**src/rtl/fb_rect_fill.sv**
```systemverilog
// Rectangle fill engine: clips a requested rectangle to the framebuffer and streams
// one solid-colour pixel write per accepted handshake, in raster order.
module fb_rect_fill #(
  parameter logic [31:0] FB_BASE_ADDR = 32'hD000_0000,
  parameter int unsigned FB_WIDTH     = 320,
  parameter int unsigned FB_HEIGHT    = 240
) (
  input  logic        clk,
  input  logic        rst,
  input  logic        start,
  input  logic [9:0]  x0,
  input  logic [9:0]  y0,
  input  logic [9:0]  w,
  input  logic [9:0]  h,
  input  logic [23:0] color,
  output logic        wr_valid,
  input  logic        wr_ready,
  output logic [31:0] wr_addr,
  output logic [31:0] wr_data,
  output logic        busy,
  output logic        done,
  output logic        err
);

  typedef enum logic [1:0] {StIdle, StClip, StRun, StFin} state_e;

  localparam logic [10:0] WidthC  = 11'(FB_WIDTH);
  localparam logic [10:0] HeightC = 11'(FB_HEIGHT);
  localparam logic [31:0] Width32 = 32'(FB_WIDTH);

  state_e      state_q, state_d;
  logic [9:0]  x0_q, x0_d, y0_q, y0_d, w_q, w_d, h_q, h_d;
  logic [23:0] color_q, color_d;
  logic [10:0] xe_q, xe_d, ye_q, ye_d, cx_q, cx_d, cy_q, cy_d;
  logic [31:0] row_addr_q, row_addr_d, wr_addr_q, wr_addr_d, wr_data_q, wr_data_d;
  logic        wr_valid_q, wr_valid_d, done_q, done_d, err_q, err_d;

  logic [10:0] x_end, y_end, cx_inc, cy_inc;
  logic [31:0] row_base;

  // 11-bit sums cannot overflow for 10-bit operands.
  assign x_end    = {1'b0, x0_q} + {1'b0, w_q};
  assign y_end    = {1'b0, y0_q} + {1'b0, h_q};
  assign cx_inc   = cx_q + 11'd1;
  assign cy_inc   = cy_q + 11'd1;
  assign row_base = FB_BASE_ADDR + 32'(y0_q) * Width32;

  always_comb begin
    state_d    = state_q;
    x0_d       = x0_q;
    y0_d       = y0_q;
    w_d        = w_q;
    h_d        = h_q;
    color_d    = color_q;
    xe_d       = xe_q;
    ye_d       = ye_q;
    cx_d       = cx_q;
    cy_d       = cy_q;
    row_addr_d = row_addr_q;
    wr_addr_d  = wr_addr_q;
    wr_data_d  = wr_data_q;
    wr_valid_d = wr_valid_q;
    done_d     = 1'b0;
    err_d      = 1'b0;
    unique case (state_q)
      StIdle: begin
        if (start) begin
          x0_d    = x0;
          y0_d    = y0;
          w_d     = w;
          h_d     = h;
          color_d = color;
          state_d = StClip;
        end
      end
      StClip: begin
        if (w_q == '0 || h_q == '0 || {1'b0, x0_q} >= WidthC || {1'b0, y0_q} >= HeightC) begin
          err_d   = 1'b1;
          state_d = StIdle;
        end else begin
          xe_d       = (x_end > WidthC) ? WidthC : x_end;
          ye_d       = (y_end > HeightC) ? HeightC : y_end;
          cx_d       = {1'b0, x0_q};
          cy_d       = {1'b0, y0_q};
          row_addr_d = row_base;
          wr_addr_d  = row_base + 32'(x0_q);
          wr_data_d  = {8'h00, color_q};
          wr_valid_d = 1'b1;
          state_d    = StRun;
        end
      end
      StRun: begin
        if (wr_valid_q && wr_ready) begin
          if (cx_inc < xe_q) begin
            cx_d      = cx_inc;
            wr_addr_d = row_addr_q + 32'(cx_inc);
          end else if (cy_inc < ye_q) begin
            cx_d       = {1'b0, x0_q};
            cy_d       = cy_inc;
            row_addr_d = row_addr_q + Width32;
            wr_addr_d  = row_addr_q + Width32 + 32'(x0_q);
          end else begin
            wr_valid_d = 1'b0;
            done_d     = 1'b1;
            state_d    = StFin;
          end
        end
      end
      StFin: begin
        wr_valid_d = 1'b0;
        state_d    = StIdle;
      end
      default: state_d = StIdle;
    endcase
  end

  always_ff @(posedge clk) begin
    if (rst) begin
      state_q    <= StIdle;
      x0_q       <= '0;
      y0_q       <= '0;
      w_q        <= '0;
      h_q        <= '0;
      color_q    <= '0;
      xe_q       <= '0;
      ye_q       <= '0;
      cx_q       <= '0;
      cy_q       <= '0;
      row_addr_q <= '0;
      wr_addr_q  <= '0;
      wr_data_q  <= '0;
      wr_valid_q <= 1'b0;
      done_q     <= 1'b0;
      err_q      <= 1'b0;
    end else begin
      state_q    <= state_d;
      x0_q       <= x0_d;
      y0_q       <= y0_d;
      w_q        <= w_d;
      h_q        <= h_d;
      color_q    <= color_d;
      xe_q       <= xe_d;
      ye_q       <= ye_d;
      cx_q       <= cx_d;
      cy_q       <= cy_d;
      row_addr_q <= row_addr_d;
      wr_addr_q  <= wr_addr_d;
      wr_data_q  <= wr_data_d;
      wr_valid_q <= wr_valid_d;
      done_q     <= done_d;
      err_q      <= err_d;
    end
  end

  assign wr_valid = wr_valid_q;
  assign wr_addr  = wr_addr_q;
  assign wr_data  = wr_data_q;
  assign busy     = (state_q != StIdle);
  assign done     = done_q;
  assign err      = err_q;

endmodule

```
**config.mk**
```make
export PLATFORM = asap7
export DESIGN_NAME = fb_rect_fill
export DESIGN_NICKNAME = d
export VERILOG_FILES = /design/src/rtl/fb_rect_fill.sv
export SDC_FILE = /design/constraint.sdc
export NUM_CORES = 1
export LEC_CHECK = 0
export ABC_AREA = 1
export BUFFER_PORTS_ARGS = -buffer_cell BUFx2_ASAP7_75t_R
export CORE_MARGIN = 3
export CORE_UTILIZATION = 40
export CORNER = BC
export DETAILED_ROUTE_END_ITERATION = 8
export GPL_ROUTABILITY_DRIVEN = 0
export SYNTH_ARGS = -nofsm -noshare
export SYNTH_HDL_FRONTEND = slang
export SYNTH_SLANG_ARGS = --single-unit
```
**constraint.sdc**
```tcl
# times in ps, capacitances in fF
create_clock -name clk -period 530 [get_ports clk]
set_input_delay 26.5 -clock clk [delete_from_list [all_inputs] [get_ports clk]]
set_output_delay 26.5 -clock clk [all_outputs]
set_load 1 [all_outputs]
```
**asap7_excerpts/config.mk**
```make
# Excerpt of asap7/config.mk
# A value set with ?= is a default, which the design's own settings replace.
export DONT_USE_CELLS          = *x1p*_ASAP7* *xp*_ASAP7*
export DONT_USE_CELLS          += SDF* ICG*
export IO_PLACER_H             ?= M4
export IO_PLACER_V             ?= M5
export MIN_ROUTING_LAYER       ?= M2
export MIN_CLK_ROUTING_LAYER   ?= M4
export MAX_ROUTING_LAYER       ?= M7
```
**asap7_excerpts/tech.lef**
```lef
# Excerpt of asap7/lef/asap7_tech_1x_201209.lef
LAYER M1
  TYPE ROUTING ;
  DIRECTION VERTICAL ;
  PITCH 0.036 ;
  WIDTH 0.018 ;
END M1
LAYER M2
  TYPE ROUTING ;
  DIRECTION HORIZONTAL ;
  WIDTH 0.018 ;
  PITCH 0.045 0.036 ;
END M2
LAYER M3
  TYPE ROUTING ;
  DIRECTION VERTICAL ;
  PITCH 0.036 ;
  WIDTH 0.018 ;
END M3
LAYER M4
  TYPE ROUTING ;
  DIRECTION HORIZONTAL ;
  PITCH 0.048 ;
  WIDTH 0.024 ;
END M4
LAYER M5
  TYPE ROUTING ;
  DIRECTION VERTICAL ;
  PITCH 0.048 ;
  WIDTH 0.024 ;
END M5
LAYER M6
  TYPE ROUTING ;
  DIRECTION HORIZONTAL ;
  PITCH 0.064 ;
  WIDTH 0.032 ;
END M6
LAYER M7
  TYPE ROUTING ;
  DIRECTION VERTICAL ;
  PITCH 0.064 ;
  WIDTH 0.032 ;
  TYPE ROUTING ;
  DIRECTION VERTICAL ;
END M7
# Excerpt of asap7/lef/asap7sc7p5t_28_R_1x_220121a.lef
SITE asap7sc7p5t
  CLASS CORE ;
  SIZE 0.054 BY 0.270 ;
END asap7sc7p5t
```
**asap7_excerpts/setRC.tcl**
```tcl
# Excerpt of asap7/setRC.tcl
# kohm/um and fF/um, for estimates until the routed wires are extracted.
set_layer_rc -layer M2 -resistance 4.62311E-02 -capacitance 1.84542E-01
set_layer_rc -layer M3 -resistance 3.63251E-02 -capacitance 1.53955E-01
set_layer_rc -layer M4 -resistance 2.03083E-02 -capacitance 1.89434E-01
set_layer_rc -layer M5 -resistance 1.93005E-02 -capacitance 1.71593E-01
set_layer_rc -layer M6 -resistance 1.18619E-02 -capacitance 1.76146E-01
set_layer_rc -layer M7 -resistance 1.25311E-02 -capacitance 1.47030E-01
set_wire_rc -signal -resistance 3.23151E-02 -capacitance 1.73323E-01
set_wire_rc -clock -resistance 5.13971E-02 -capacitance 1.44549E-01
```
**asap7_excerpts/cells.lib**
```liberty
/* An excerpt, not the whole library; the values are those that the flow read. Cells: for some kinds
   of gate, the type with the most instances after synthesis of run 1. Some cells of the worst setup
   path after synthesis of run 1 are included. Some of that path's arcs have their delay table, with
   only the index points near the path's slews and loads. Of an arc's conditions, only those that
   set its delay on the path are kept. Further tables are examples, with their first few index
   points only. Units and nominal conditions, the same in each file, are given once. Other cells,
   attributes and tables are omitted. */
/* asap7/lib/NLDM/asap7sc7p5t_AO_RVT_FF_nldm_211120.lib.gz */
library (asap7sc7p5t_AO_RVT_FF_nldm_211120) {
  delay_model : table_lookup;
  capacitive_load_unit (1,ff);
  leakage_power_unit : "1pW";
  time_unit : "1ps";
  voltage_unit : "1V";
  input_threshold_pct_fall : 50;
  input_threshold_pct_rise : 50;
  nom_temperature : 0;
  nom_voltage : 0.77;
  output_threshold_pct_fall : 50;
  output_threshold_pct_rise : 50;
  slew_lower_threshold_pct_fall : 10;
  slew_lower_threshold_pct_rise : 10;
  slew_upper_threshold_pct_fall : 90;
  slew_upper_threshold_pct_rise : 90;
  operating_conditions (PVT_0P77V_0C) {
    process : 1;
    temperature : 0;
    voltage : 0.77;
  }
  lu_table_template (delay_template_7x7_x1) {
    variable_1 : input_net_transition;
    variable_2 : total_output_net_capacitance;
  }
  cell (AOI21x1_ASAP7_75t_R) {
    area : 0.11664;
    pin (Y) {
      direction : output;
      function : "(!A1 * !B) + (!A2 * !B)";
      timing () {
        related_pin : "A2";
        timing_sense : negative_unate;
        timing_type : combinational;
        cell_rise (delay_template_7x7_x1) {
          index_1 ("5, 10");
          index_2 ("0.36, 0.72");
          values ( \
            "6.61904, 7.57595", \
            "7.76555, 8.77546" \
          );
        }
      }
    }
    pin (A1) {
      direction : input;
      capacitance : 1.23979;
    }
    pin (A2) {
      direction : input;
      capacitance : 1.08977;
    }
    pin (B) {
      direction : input;
      capacitance : 1.24162;
    }
  }
}
/* asap7/lib/NLDM/asap7sc7p5t_INVBUF_RVT_FF_nldm_220122.lib.gz */
library (asap7sc7p5t_INVBUF_RVT_FF_nldm_211120) {
  lu_table_template (delay_template_7x7_x1) {
    variable_1 : input_net_transition;
    variable_2 : total_output_net_capacitance;
  }
  cell (INVx1_ASAP7_75t_R) {
    area : 0.04374;
    leakage_power () {
      value : 32.6162;
    }
    pin (Y) {
      direction : output;
      function : "!A";
      timing () {
        related_pin : "A";
        timing_sense : negative_unate;
        timing_type : combinational;
        cell_rise (delay_template_7x7_x1) {
          index_1 ("10, 20, 40");
          index_2 ("5.76, 11.52, 23.04");
          values ( \
            "20.1878, 35.2695, 65.3812", \
            "23.6779, 38.7117, 68.7532", \
            "30.6086, 45.8807, 76.0423" \
          );
        }
      }
    }
    pin (A) {
      direction : input;
      capacitance : 0.683716;
    }
  }
}
/* asap7/lib/NLDM/asap7sc7p5t_OA_RVT_FF_nldm_211120.lib.gz */
library (asap7sc7p5t_OA_RVT_FF_nldm_211120) {
  lu_table_template (delay_template_7x7_x1) {
    variable_1 : input_net_transition;
    variable_2 : total_output_net_capacitance;
  }
  cell (OAI22x1_ASAP7_75t_R) {
    area : 0.1458;
    pin (Y) {
      direction : output;
      function : "(!A1 * !A2) + (!B1 * !B2)";
      timing () {
        related_pin : "A2";
        timing_sense : negative_unate;
        timing_type : combinational;
        when : "(!A1 * B1 * !B2)";
        cell_fall (delay_template_7x7_x1) {
          index_1 ("10, 20, 40");
          index_2 ("0.72, 1.44, 2.88");
          values ( \
            "8.39752, 9.91296, 12.8693", \
            "10.3828, 12.3343, 15.8178", \
            "12.8681, 15.4602, 20.0314" \
          );
        }
      }
    }
    pin (A1) {
      direction : input;
      capacitance : 1.19764;
    }
    pin (A2) {
      direction : input;
      capacitance : 1.33519;
    }
    pin (B1) {
      direction : input;
      capacitance : 1.10439;
    }
    pin (B2) {
      direction : input;
      capacitance : 1.24926;
    }
  }
}
/* asap7/lib/NLDM/asap7sc7p5t_SIMPLE_RVT_FF_nldm_211120.lib.gz */
library (asap7sc7p5t_SIMPLE_RVT_FF_nldm_250407) {
  lu_table_template (delay_template_7x7) {
    variable_1 : input_net_transition;
    variable_2 : total_output_net_capacitance;
  }
  power_lut_template (power_template_7x7) {
    variable_1 : input_transition_time;
    variable_2 : total_output_net_capacitance;
  }
  cell (FAx1_ASAP7_75t_R) {
    area : 0.20412;
    pin (CON) {
      direction : output;
      function : "(!A * !B) + (!A * !CI) + (!B * !CI)";
      timing () {
        related_pin : "CI";
        timing_sense : negative_unate;
        timing_type : combinational;
        when : "(!A * B)";
        cell_rise (delay_template_7x7) {
          index_1 ("10, 20, 40");
          index_2 ("0.72, 1.44");
          values ( \
            "14.9002, 18.8075", \
            "17.9819, 21.8717", \
            "23.0376, 27.7676" \
          );
        }
      }
    }
    pin (SN) {
      direction : output;
      function : "(A * B * !CI) + (A * !B * CI) + (!A * B * CI) + (!A * !B * !CI)";
    }
    pin (A) {
      direction : input;
      capacitance : 2.04328;
    }
    pin (B) {
      direction : input;
      capacitance : 2.24198;
    }
    pin (CI) {
      direction : input;
      capacitance : 1.65129;
    }
  }
  cell (NAND2x1_ASAP7_75t_R) {
    area : 0.08748;
    pin (Y) {
      direction : output;
      function : "(!A) + (!B)";
      timing () {
        related_pin : "B";
        timing_sense : negative_unate;
        timing_type : combinational;
        cell_rise (delay_template_7x7) {
          index_1 ("10, 20, 40");
          index_2 ("0.72, 1.44, 2.88, 5.76");
          values ( \
            "7.80387, 9.91639, 13.8902, 21.6295", \
            "10.0462, 12.84, 17.2648, 25.0184", \
            "13.3297, 16.99, 22.7989, 31.8865" \
          );
        }
      }
    }
    pin (A) {
      direction : input;
      capacitance : 1.07898;
    }
    pin (B) {
      direction : input;
      capacitance : 1.08055;
    }
  }
  cell (NOR2x1_ASAP7_75t_R) {
    area : 0.08748;
    cell_leakage_power : 45.8729;
    leakage_power () {
      value : 45.8729;
    }
    pin (Y) {
      direction : output;
      function : "(!A * !B)";
      timing () {
        related_pin : "B";
        timing_sense : negative_unate;
        timing_type : combinational;
        cell_fall (delay_template_7x7) {
          index_1 ("20, 40, 80");
          index_2 ("1.44, 2.88, 5.76");
          values ( \
            "11.4265, 15.6103, 22.5113", \
            "14.5169, 20.0074, 28.5541", \
            "18.6409, 25.8586, 37.1815" \
          );
        }
      }
      internal_power () {
        related_pin : "B";
        rise_power (power_template_7x7) {
          index_1 ("5, 10, 20");
          index_2 ("0.72, 1.44, 2.88");
          values ( \
            "0.582777, 0.596245, 0.607077", \
            "0.567803, 0.578972, 0.593691", \
            "0.565157, 0.570824, 0.580211" \
          );
        }
      }
    }
    pin (A) {
      direction : input;
      capacitance : 1.08944;
    }
    pin (B) {
      direction : input;
      capacitance : 1.10419;
    }
  }
}
/* asap7/lib/NLDM/asap7sc7p5t_SEQ_RVT_FF_nldm_220123.lib */
library (asap7sc7p5t_SEQ_RVT_FF_nldm_220123) {
  lu_table_template (delay_template_7x7) {
    variable_1 : input_net_transition;
    variable_2 : total_output_net_capacitance;
  }
  power_lut_template (passive_power_template_7x1) {
    variable_1 : input_transition_time;
  }
  cell (DFFHQNx1_ASAP7_75t_R) {
    area : 0.2916;
    leakage_power () {
      value : 150.698;
    }
    pin (QN) {
      direction : output;
      function : "IQN";
      timing () {
        related_pin : "CLK";
        timing_sense : non_unate;
        timing_type : rising_edge;
        cell_fall (delay_template_7x7) {
          index_1 ("5, 10");
          index_2 ("2.88, 5.76, 11.52");
          values ( \
            "41.5655, 50.4255, 65.2031", \
            "43.095, 51.954, 66.7169" \
          );
        }
      }
    }
    pin (CLK) {
      direction : input;
      capacitance : 0.52201;
      internal_power () {
        when : "(!D * !QN)";
        fall_power (passive_power_template_7x1) {
          index_1 ("5, 10");
          values ( \
            "0.729938, 0.724046" \
          );
        }
      }
    }
    pin (D) {
      direction : input;
      capacitance : 0.62135;
    }
    ff (IQN,IQNN) {
      clocked_on : "CLK";
      next_state : "!D";
    }
  }
}
```
-- Cells and area after synthesis of run 1, for the excerpt's cell types
- cells by type (library cell ; number ; total area (um^2)):
    INVx1 ; 263 ; 11.504
    DFFHQNx1 ; 190 ; 55.404
    NOR2x1 ; 171 ; 14.959
    NAND2x1 ; 166 ; 14.522
    AOI21x1 ; 128 ; 14.930
    FAx1 ; 12 ; 2.449
    OAI22x1 ; 3 ; 0.437
    other types (32) ; 822 ; 89.652
    total ; 1755 ; 203.858

-- Slew, load and delay along the worst setup path after synthesis of run 1
No wires, ideal clock.
- kind: register to register
- launch clock arrival: 0.0 ps
- arcs (library cell ; timing arc ; transitions ; input slew (ps) ; load capacitance (fF) ; arc delay (ps) ; output arrival (ps)):
    DFFHQNx1 ; CLK -> QN ; rise -> fall ; 0.0 ; 3.56 ; 42.1 ; 42.1
    INVx1 ; A -> Y ; fall -> rise ; 27.9 ; 6.25 ; 27.7 ; 69.9
    FAx1 ; B -> SN ; rise -> rise ; 41.5 ; 3.37 ; 67.0 ; 136.9
    AO22x1 ; B2 -> Y ; rise -> rise ; 71.5 ; 1.34 ; 28.7 ; 165.7
    OAI22x1 ; A2 -> Y ; rise -> fall ; 13.9 ; 2.18 ; 12.5 ; 178.1
    NAND2x1 ; B -> Y ; fall -> rise ; 23.6 ; 2.35 ; 16.5 ; 194.7
    NOR2x1 ; B -> Y ; rise -> fall ; 20.1 ; 2.92 ; 15.7 ; 210.4
    NAND2x1 ; B -> Y ; fall -> rise ; 19.4 ; 2.95 ; 17.2 ; 227.7
    NOR2x1 ; B -> Y ; rise -> fall ; 31.0 ; 4.08 ; 21.3 ; 248.9
    NAND3x1 ; B -> Y ; fall -> rise ; 26.6 ; 1.74 ; 18.8 ; 267.8
    NOR2x1 ; B -> Y ; rise -> fall ; 21.0 ; 2.88 ; 15.8 ; 283.6
    FAx1 ; CI -> CON ; fall -> rise ; 19.1 ; 1.08 ; 19.6 ; 303.2
    FAx1 ; CON -> SN ; rise -> fall ; 30.2 ; 0.62 ; 11.9 ; 315.1
    OA21x2 ; A1 -> Y ; fall -> fall ; 19.9 ; 1.09 ; 19.6 ; 334.8
    AOI21x1 ; A2 -> Y ; fall -> rise ; 7.6 ; 0.62 ; 7.9 ; 342.7
- data arrival time: 342.7 ps
- required time: 514.6 ps
- path slack: 171.9 ps

==> impl_metrics.ini, run 1 <==
[synthesis]
synthCells = 1755
synth_area_per_cell_um2 = 0.116
netlist.top_cell.by_area = DFFHQNx1
synth-seq-area-share = 0.272
synthTopCellsByArea = DFFHQNx1 (27%), NOR2x1 (7.3%), AOI21x1 (7.3%)
synth_top_area_share = 0.272
yosys_warnings = 1
synth_cell_types = 39
synthesis.area_um2 = 204
ys_ff_latch = 190
synth_flop_cell = DFFHQNx1
async_reset_ff_frac = 0

[clocking]
clk_pin_slew_ps = 14
cts-buffers-inserted = 17
root_buffer = BUFx8
post-cts-setup-buffers = 0
clkLatencyLatePin_ps = 70
clock-sinks = 190
clockBufferDepth = 2
cts_resized = 0
cts_tree = done
cts-htree-levels = 4

[placement]
dp_hpwl_um = 3670
pre_cts_ws_ps = 89.3
numPortBuffers = 127
dp_cells = 1947

[worst_setup_path]
max_stage_delay_ps = 99
worstPathMaxFanout = 32
r2r-start = cx_q[0]
cp.required_ps = 575
path_cells = NOR2x2 -> NAND2x2 -> NOR2x2 -> INVx2 -> NAND2x1 -> XOR2x2 -> NOR3x1 -> AOI21x1 -> BUFx3 -> INVx1 -> OAI21x1 -> NAND2x1 -> NAND2x1 -> AOI21x1
cp_slowest_cell = INVx1
ff2ff_setup_slack_ps = 90
worstPathArrival_ps = 485
timing_worst_setup_path_type = reg -> reg
r2r_cells = 14
cp-start-kind = flip-flop
end_kind = flip-flop
cpMostUsedCell = NAND2x1
r2r_end = wr_addr[23]

[grt]
overflow = 0
grt_max_degree = 69
grtUsageTotal = 0.0719
grt_pass1_vias = 13800
grt_pass1_wl_um = 7540

[floorplanning]
ioPinCount = 136
fp.coreArea_um2 = 499
die_h_um = 28.6
row_count = 82
die-area_um2 = 817
start_util = 0.409
fp.dieW_um = 28.6

[routing]
antenna_left = 0
drt-total-wl_um = 4920
wl_m2_um = 1990
vias = 15100
drc_errors = 0
avgRoutedWirePerCell_um = 2.41
drt_first_iter_violations = 345
vias_per_cell = 7.37
dr.pass1.iters = 4
wl_m4_um = 485
wl_m3_um = 2310

[timing]
clock.fmax_mhz = 2270
period_minus_slack_ps = 440
worst_slew_pin_slew_ps = 193
grt_setup_unrepaired = false
tns_ps = 0
maxSlewHeadroom = 0.398
hold_viol = 0
slew_violations = 0
period_share = 0.830
setup_violations = 0
setup_slack_ps = 89.9
skew_ps = 14.9

[layout]
areaGrowthSynthToFinish_pct = 10.6
utilization = 0.452
diodes = 0
nFillCells = 2526
drive_gt1_frac = 0.295
layout.cells.non_filler = 2047
final_nets = 1950

[job]
max_cap_violations = 0

[power_and_ir_drop]
vdd_drop_max_uv = 6430
power.total_mw = 2.87
p_per_area_nw_per_um2 = 12700
p_leak_nw = 141

[worst_hold_path]
min_to = color_q[2]
hp-class = in -> reg
whs_path_depth = 4
hold_start = color[2]

[status]
status = complete, no violations
-- power by group --
group | switching (mW) | internal, mW
combinational | 0.770 | 0.589
clock | 0.303 | 0.329
sequential | 0.140 | 0.742
-- cell families after synthesis --
group                      share of synthesized area
xor gates and xnor gates                      0.0669
and+or+nand+nor                                0.280
DFF                                            0.272
other                                       0.000215
adders and majority gates                     0.0172
AOI/OAI and AO/OA                              0.263
buffers and inverters                          0.101
-- worst max-delay path by stage --
stage / start / to / slack, ps / cells after the start
4_1_cts: cx_q[0] / wr_addr[12] / 84 / 13
5_1_grt: cx_q[0] / wr_addr[23] / 67 / 15
3_3_place_gp: cx_q[0] / wr_addr[12] / 93 / 13
6_report: cx_q[0] / wr_addr[23] / 90 / 14
3_5_place_dp: cx_q[0] / wr_addr[12] / 89 / 13
2_1_floorplan: y0_q[1] / wr_addr[17] / 172 / 13
-- synth_stat cells (4+ instances only) --
| cell type | number |
|---|---|
| NAND2x1 | 166 |
| MAJx2 | 8 |
| INVx1 | 263 |
| NAND3x1 | 43 |
| NOR2x2 | 6 |
| AND2x2 | 41 |
| AOI21x1 | 128 |
| OA21x2 | 91 |
| OR4x1 | 80 |
| BUFx2 | 113 |
| XNOR2x2 | 13 |
| AO21x1 | 111 |
| NOR2x1 | 171 |
| OAI21x1 | 76 |
| AND4x1 | 4 |
| FAx1 | 12 |
| DFFHQNx1 | 190 |
| OA211x2 | 64 |
| NOR3x1 | 17 |
| AO221x1 | 4 |
| AOI211x1 | 5 |
| AND3x1 | 33 |
| XOR2x2 | 72 |
| BUFx3 | 4 |
| OR2x2 | 11 |
-- routing by layer --
metal / up-vias / share of wire / GRT usage
M1: 5954 / - / -
M2: 8324 / 0.40 / 0.163
M3: 699 / 0.47 / 0.138
M4: 102 / 0.098 / 0.0303
M5: 2 / 0.026 / 0.0186
M6: 2 / 0 / 0
M7: - / 0.00020 / 0
-- per-stage QoR --
step,area (um2),hold WS [ps]
2_1_floorplan,204,39.1
3_3_place_gp,211,40.6
3_5_place_dp,211,40.3
4_1_cts,225,0.944
5_1_grt,225,0.0255
6_report,225,4.46
-- flip-flops by register name, indices dropped and copies added (netlist names), 8 cells and up --
register,flops
cy_q,11
x0_q,10
h_q,10
w_q,10
y0_q,10
color_q,24
cx_q,11
wr_addr,32
wr_data,24
row_addr_q,26
ye_q,8
xe_q,9
-- critical path: cells and delay by family (launching register included) --
family | cells | cell delay, ps
flip-flops | 1 | 55
AO/OA/AOI/OAI | 3 | 46
XOR/XNOR | 1 | 26
buffers and inverters | 3 | 148
AND/OR/NAND/NOR | 7 | 124
-- cell usage in the layout, fill, tap and decap left out, types with 3 or more instances in the layout --
cell type	n
INVx2	4
AND3x1	33
OAI21x1	76
OAI22x1	3
OR4x1	80
AO21x1	111
NAND2x1	166
OA21x2	91
AND4x1	4
AOI22x1	3
AO22x1	3
INVx1	262
BUFx16f	16
FAx1	12
AND5x1	3
TIELOx1	8
NAND3x1	43
DFFHQNx1	190
NOR3x1	17
MAJx2	8
BUFx3	14
NOR2x1	171
AOI211x1	5
AO221x1	4
XOR2x2	72
OA211x2	64
AND2x2	41
BUFx2	195
NOR2x2	6
AOI21x1	128
OR2x2	11
XNOR2x2	13
-- area by class of cell --
cell class / instances / area (um2) / area share
Timing Repair Buffer: 209 / 15.4 / 0.0685
Sequential cell: 190 / 55.4 / 0.246
Inverter: 267 / 11.8 / 0.0522
Tie cell: 8 / 0.350 / 0.00155
Tap cell: 164 / 4.78 / 0.0212
Clock buffer: 17 / 5.31 / 0.0235
Clock inverter: 15 / 4.64 / 0.0206
Multi-Input combinational cell: 1177 / 128 / 0.567
-- repair_timing --
action | 4_1_cts | 5_1_grt
endpoints found under the hold margin | 65 | 2
endpoints found under the setup margin | 0 | 0
hold buffers | 66 | 2
(Power assumes the default switching activity.)
==> run 2: changes to the inputs <==
- clock period: 530 -> 403 ps (I/O delays scaled with it)
==> impl_metrics.ini, run 2 (synthesized netlist as in run 1, its figures left out) <==
[status]
status = complete, no violations

[layout]
largest_reg_flops = 32
final_cell_mix = INVx1 (262), BUFx2 (252), DFFHQNx1 (190)
areaGrowthSynthToFinish_pct = 13.1
drive_gt1_frac = 0.321
final_common_cell = INVx1
utilization = 0.462
diodes = 0
final_nets = 2020

[clocking]
cts-htree-levels = 4
cts-buffers-inserted = 17
post-cts-setup-buffers = 0
root_buffer = BUFx8
clkLatencyLatePin_ps = 73
clk_pin_slew_ps = 14
clock-sinks = 190
clockBufferDepth = 2
cts_tree = done

[power_and_ir_drop]
power.total_mw = 3.80
p_per_area_nw_per_um2 = 16500
p_clk_frac = 0.217
combPwrFrac = 0.481
switching_power_mw = 1.60
p_leak_nw = 145
pwr-share-seq = 0.301
vdd_drop_max_uv = 7080
intPower_mw = 2.21
switching_share = 0.420

[routing]
vias_per_cell = 7.17
dr.pass1.iters = 4
antenna_left = 0
drt-total-wl_um = 4900
wl_m2_um = 1950
drt_first_iter_violations = 381
wl_m4_um = 532
drc_errors = 0
vias = 15200
avgRoutedWirePerCell_um = 2.32
wl_m3_um = 2290

[floorplanning]
die_h_um = 28.6
ioPinCount = 136
die-area_um2 = 817
fp.dieW_um = 28.6
fp.coreArea_um2 = 499
row_count = 82
start_util = 0.409

[worst_setup_path]
max_stage_delay_ps = 55
cpMostUsedCell = NOR2x2
worstPathMaxFanout = 18
r2r_cells = 14
path_cells = NOR2x2 -> NAND2x2 -> NOR2x2 -> INVx2 -> NAND2x1 -> XOR2x2 -> NOR3x1 -> AOI21x1 -> NAND2x2 -> NOR2x2 -> NOR2x2 -> INVx2 -> OA21x2 -> AND2x2
timing_worst_setup_path_type = reg -> reg
cp.required_ps = 454
end_kind = flip-flop
cp-start-kind = flip-flop
worstPathArrival_ps = 437
cp_slowest_cell = DFFHQNx1
path_buf_inv = 2
cp_top_family = simple AND/OR/NAND/NOR gates
path_depth = 14

[job]
max_cap_violations = 0

[timing]
tns_ps = 0
period_share = 0.959
slew_violations = 0
grt_setup_unrepaired = false
skew_ps = 17.2
worst_slew_pin_slew_ps = 218
setup_slack_ps = 16.7
hold_viol = 0
maxSlewHeadroom = 0.318
setup_violations = 0
clock.fmax_mhz = 2590
period_minus_slack_ps = 386

[grt]
grtUsageTotal = 0.0716
grt_max_degree = 103
grt_pass1_wl_um = 7500
overflow = 0
grt_pass1_vias = 13600

[worst_hold_path]
whs_path_depth = 4
hp-class = in -> reg

[placement]
pre_cts_ws_ps = 29.5
numPortBuffers = 127
dp_hpwl_um = 3660
run 2: cell types whose count changed in the layout (fill, tap and decap cells not counted), moves of 2 or more:
cell | previous run | this run
CKINVDCx12 | 2 | 0
BUFx2 | 195 | 252
BUFx6f | 0 | 7
BUFx3 | 14 | 20
run 2: layout make-up:
| type | instances | area [um2] |
|---|---|---|
| fillers | 2565 | 268 |
| multi-input cells | 1177 | 128 |
| flip-flops and latches | 190 | 55.4 |
| repair buffers | 279 | 21.1 |
| inverters | 267 | 11.8 |
| clock buffers | 17 | 5.31 |
| well taps | 164 | 4.78 |
| clock inverters | 15 | 4.10 |
| tie cells | 8 | 0.350 |
run 2: timing repair:
action / 4_1_cts / 5_1_grt
gates resized for setup: 0 / 0
hold buffers: 96 / 29
endpoints found under the hold margin: 65 / 29
run 2: worst reg2reg max path: stages, from the launching register on:
cell      delay, ps
DFFHQNx1         55
NOR2x2           25
NAND2x2          28
NOR2x2           20
INVx2            15
NAND2x1          16
XOR2x2           29
NOR3x1           12
AOI21x1          31
NAND2x2          18
NOR2x2           14
NOR2x2           14
INVx2            37
OA21x2           35
AND2x2           14
run 2: per-stage QoR:
stage               std cells  hold slack, ps  cell area, um2
finish                   2117            1.73             231
global route             2117          -0.150             231
CTS                      2088          0.0500             228
detailed placement       1960            40.5             212
global placement         1960            40.5             212
floorplan                1762            35.5             204
run 2: worst paths after layout:
path                                 start           to  slack, ps
worst max-delay path               cx_q[0]  wr_addr[11]         17
worst min-delay path                  h[5]       h_q[5]          2
worst max register to register     cx_q[0]  wr_addr[11]         17
worst min register to register  color_q[4]   wr_data[4]         38
run 2: per-layer routing:
metal | global-route usage | share of wire | up-vias
M7 | 0 | 0.00020 | -
M4 | 0.0362 | 0.11 | 98
M6 | 0 | 0 | 2
M2 | 0.161 | 0.40 | 8296
M1 | - | - | 6094
M5 | 0.0172 | 0.026 | 4
M3 | 0.135 | 0.47 | 685
run 2: power by group through the flow:
stage | combinational [mW] | clock [mW] | sequential, mW
after detailed placement | 1.81 | 0 | 1.17
after global routing | 1.92 | 0.864 | 1.16
after CTS | 1.83 | 0.835 | 1.15
after global placement | 1.80 | 0 | 1.17
final | 1.83 | 0.827 | 1.15
after floorplan | 1.64 | 0 | 1.10
==> run 3: changes to the inputs <==
- PLACE_DENSITY: unset -> 0.59
==> impl_metrics.ini, run 3 (synthesized netlist as in run 1, its figures left out) <==
[status]
status = complete, no violations

[worst_hold_path]
hold_start = rst
whs_path_depth = 3
hp-class = in -> reg
min_to = cx_q[10]

[worst_setup_path]
cp.required_ps = 451
r2r-start = row_addr_q[12]
cp-start-kind = flip-flop
ff2ff_setup_slack_ps = 25
end_kind = flip-flop
worstPathMaxFanout = 8
r2r_cells = 14
r2r_end = wr_addr[23]
worstPathArrival_ps = 426
timing_worst_setup_path_type = reg -> reg

[layout]
drive_gt1_frac = 0.322
layout.cells.non_filler = 2122
final_nets = 2025
final_cell_mix = INVx1 (262), BUFx2 (258), DFFHQNx1 (190)
nFillCells = 2547
largest_reg_flops = 32
diodes = 0
final_common_cell = INVx1
areaGrowthSynthToFinish_pct = 13.4

[routing]
avgRoutedWirePerCell_um = 2.38
dr.pass1.iters = 4
drt-total-wl_um = 5050
vias_per_cell = 7.29
drt_first_iter_violations = 360
vias = 15500
antenna_left = 0
drc_errors = 0

[clocking]
clockBufferDepth = 2
cts-buffers-inserted = 17
cts_resized = 0
cts-htree-levels = 4
cts_tree = done
post-cts-setup-buffers = 0
clock-sinks = 190
root_buffer = BUFx8
clk_pin_slew_ps = 16
clkLatencyLatePin_ps = 71

[power_and_ir_drop]
switching_share = 0.424
pwr-share-seq = 0.301
p_per_area_nw_per_um2 = 16600
p_clk_frac = 0.222
intPower_mw = 2.20
p_leak_nw = 145
switching_power_mw = 1.62
vdd_drop_max_uv = 8280
combPwrFrac = 0.477

[floorplanning]
fp.dieW_um = 28.6
row_count = 82
ioPinCount = 136
fp.coreArea_um2 = 499
die-area_um2 = 817
die_h_um = 28.6
start_util = 0.409

[timing]
setup_violations = 0
hold_viol = 0
worst_slew_pin_slew_ps = 196
grt_setup_unrepaired = false
period_minus_slack_ps = 378
slew_violations = 0
hold_ws_ps = 6.07
tns_ps = 0
maxSlewHeadroom = 0.387
skew_ps = 15.9
clock.fmax_mhz = 2640
period_share = 0.939

[grt]
grt_max_degree = 89
overflow = 0
grt_pass1_wl_um = 7650
grt_pass1_vias = 13900
grtUsageTotal = 0.0731

[job]
max_cap_violations = 0

[placement]
dp_cells = 1959
numPortBuffers = 127
dp_hpwl_um = 3760
==> run 3: cell type report <==
class	instances	area [um2]	area share
flip-flops and latches	190	55.4	0.240
repair buffers	284	21.1	0.0915
inverters	267	11.8	0.0509
multi-input cells	1177	128	0.553
clock inverters	15	4.61	0.0199
tie cells	8	0.350	0.00151
clock buffers	17	5.31	0.0230
well taps	164	4.78	0.0207
==> run 3: routing by layer <==
metal  vias up  track usage  share of wire  routed length [um]
M3         737        0.139           0.46                2350
M4         102       0.0338           0.11                 533
M6           2            0              0                   0
M7           -            0        0.00020                   1
M2        8513        0.166           0.40                2050
M1        6106            -              -                   -
M5           4       0.0168          0.025                 125
==> run 3: critical path, stage by stage (launching register included) <==
cell	delay (ps)
DFFHQNx1	59
NOR2x1	33
NAND2x1	27
NOR2x2	25
NAND2x1	37
XOR2x2	38
NOR2x1	17
NAND2x1	17
NOR2x1	15
NAND2x1	20
OA21x2	22
OAI21x1	7
NAND2x1	15
NAND2x1	10
AOI21x1	10
==> run 3: what timing repair did <==
action,CTS,global route
hold buffers,97,34
endpoints found under the setup margin,0,0
endpoints found under the hold margin,66,34
==> run 3: power by group through the flow <==
stage / clock network, mW / logic [mW] / registers (mW)
floorplan: 0 / 1.64 / 1.10
global placement: 0 / 1.79 / 1.18
detailed placement: 0 / 1.80 / 1.18
CTS: 0.859 / 1.82 / 1.15
global route: 0.886 / 1.91 / 1.16
finish: 0.849 / 1.82 / 1.15
==> run 3: worst max-delay path by stage <==
stage	slack (ps)	depth (start not counted)	start	end
2_1_floorplan	45	13	y0_q[1]	wr_addr[17]
3_3_place_gp	41	14	row_addr_q[12]	wr_addr[23]
3_5_place_dp	38	14	row_addr_q[12]	wr_addr[23]
4_1_cts	30	14	row_addr_q[12]	wr_addr[23]
5_1_grt	14	14	row_addr_q[12]	wr_addr[23]
6_report	25	14	row_addr_q[12]	wr_addr[23]
==> run 3: through the flow <==
stage	total power [mW]	area, um2	worst slack, ps	util
floorplan	2.75	204	44.9	-
global placement	2.97	212	41.2	0.424
detailed placement	2.97	212	38.3	0.424
CTS	3.84	229	30.1	0.459
global route	3.96	231	13.7	0.464
finish	3.83	231	24.7	0.464
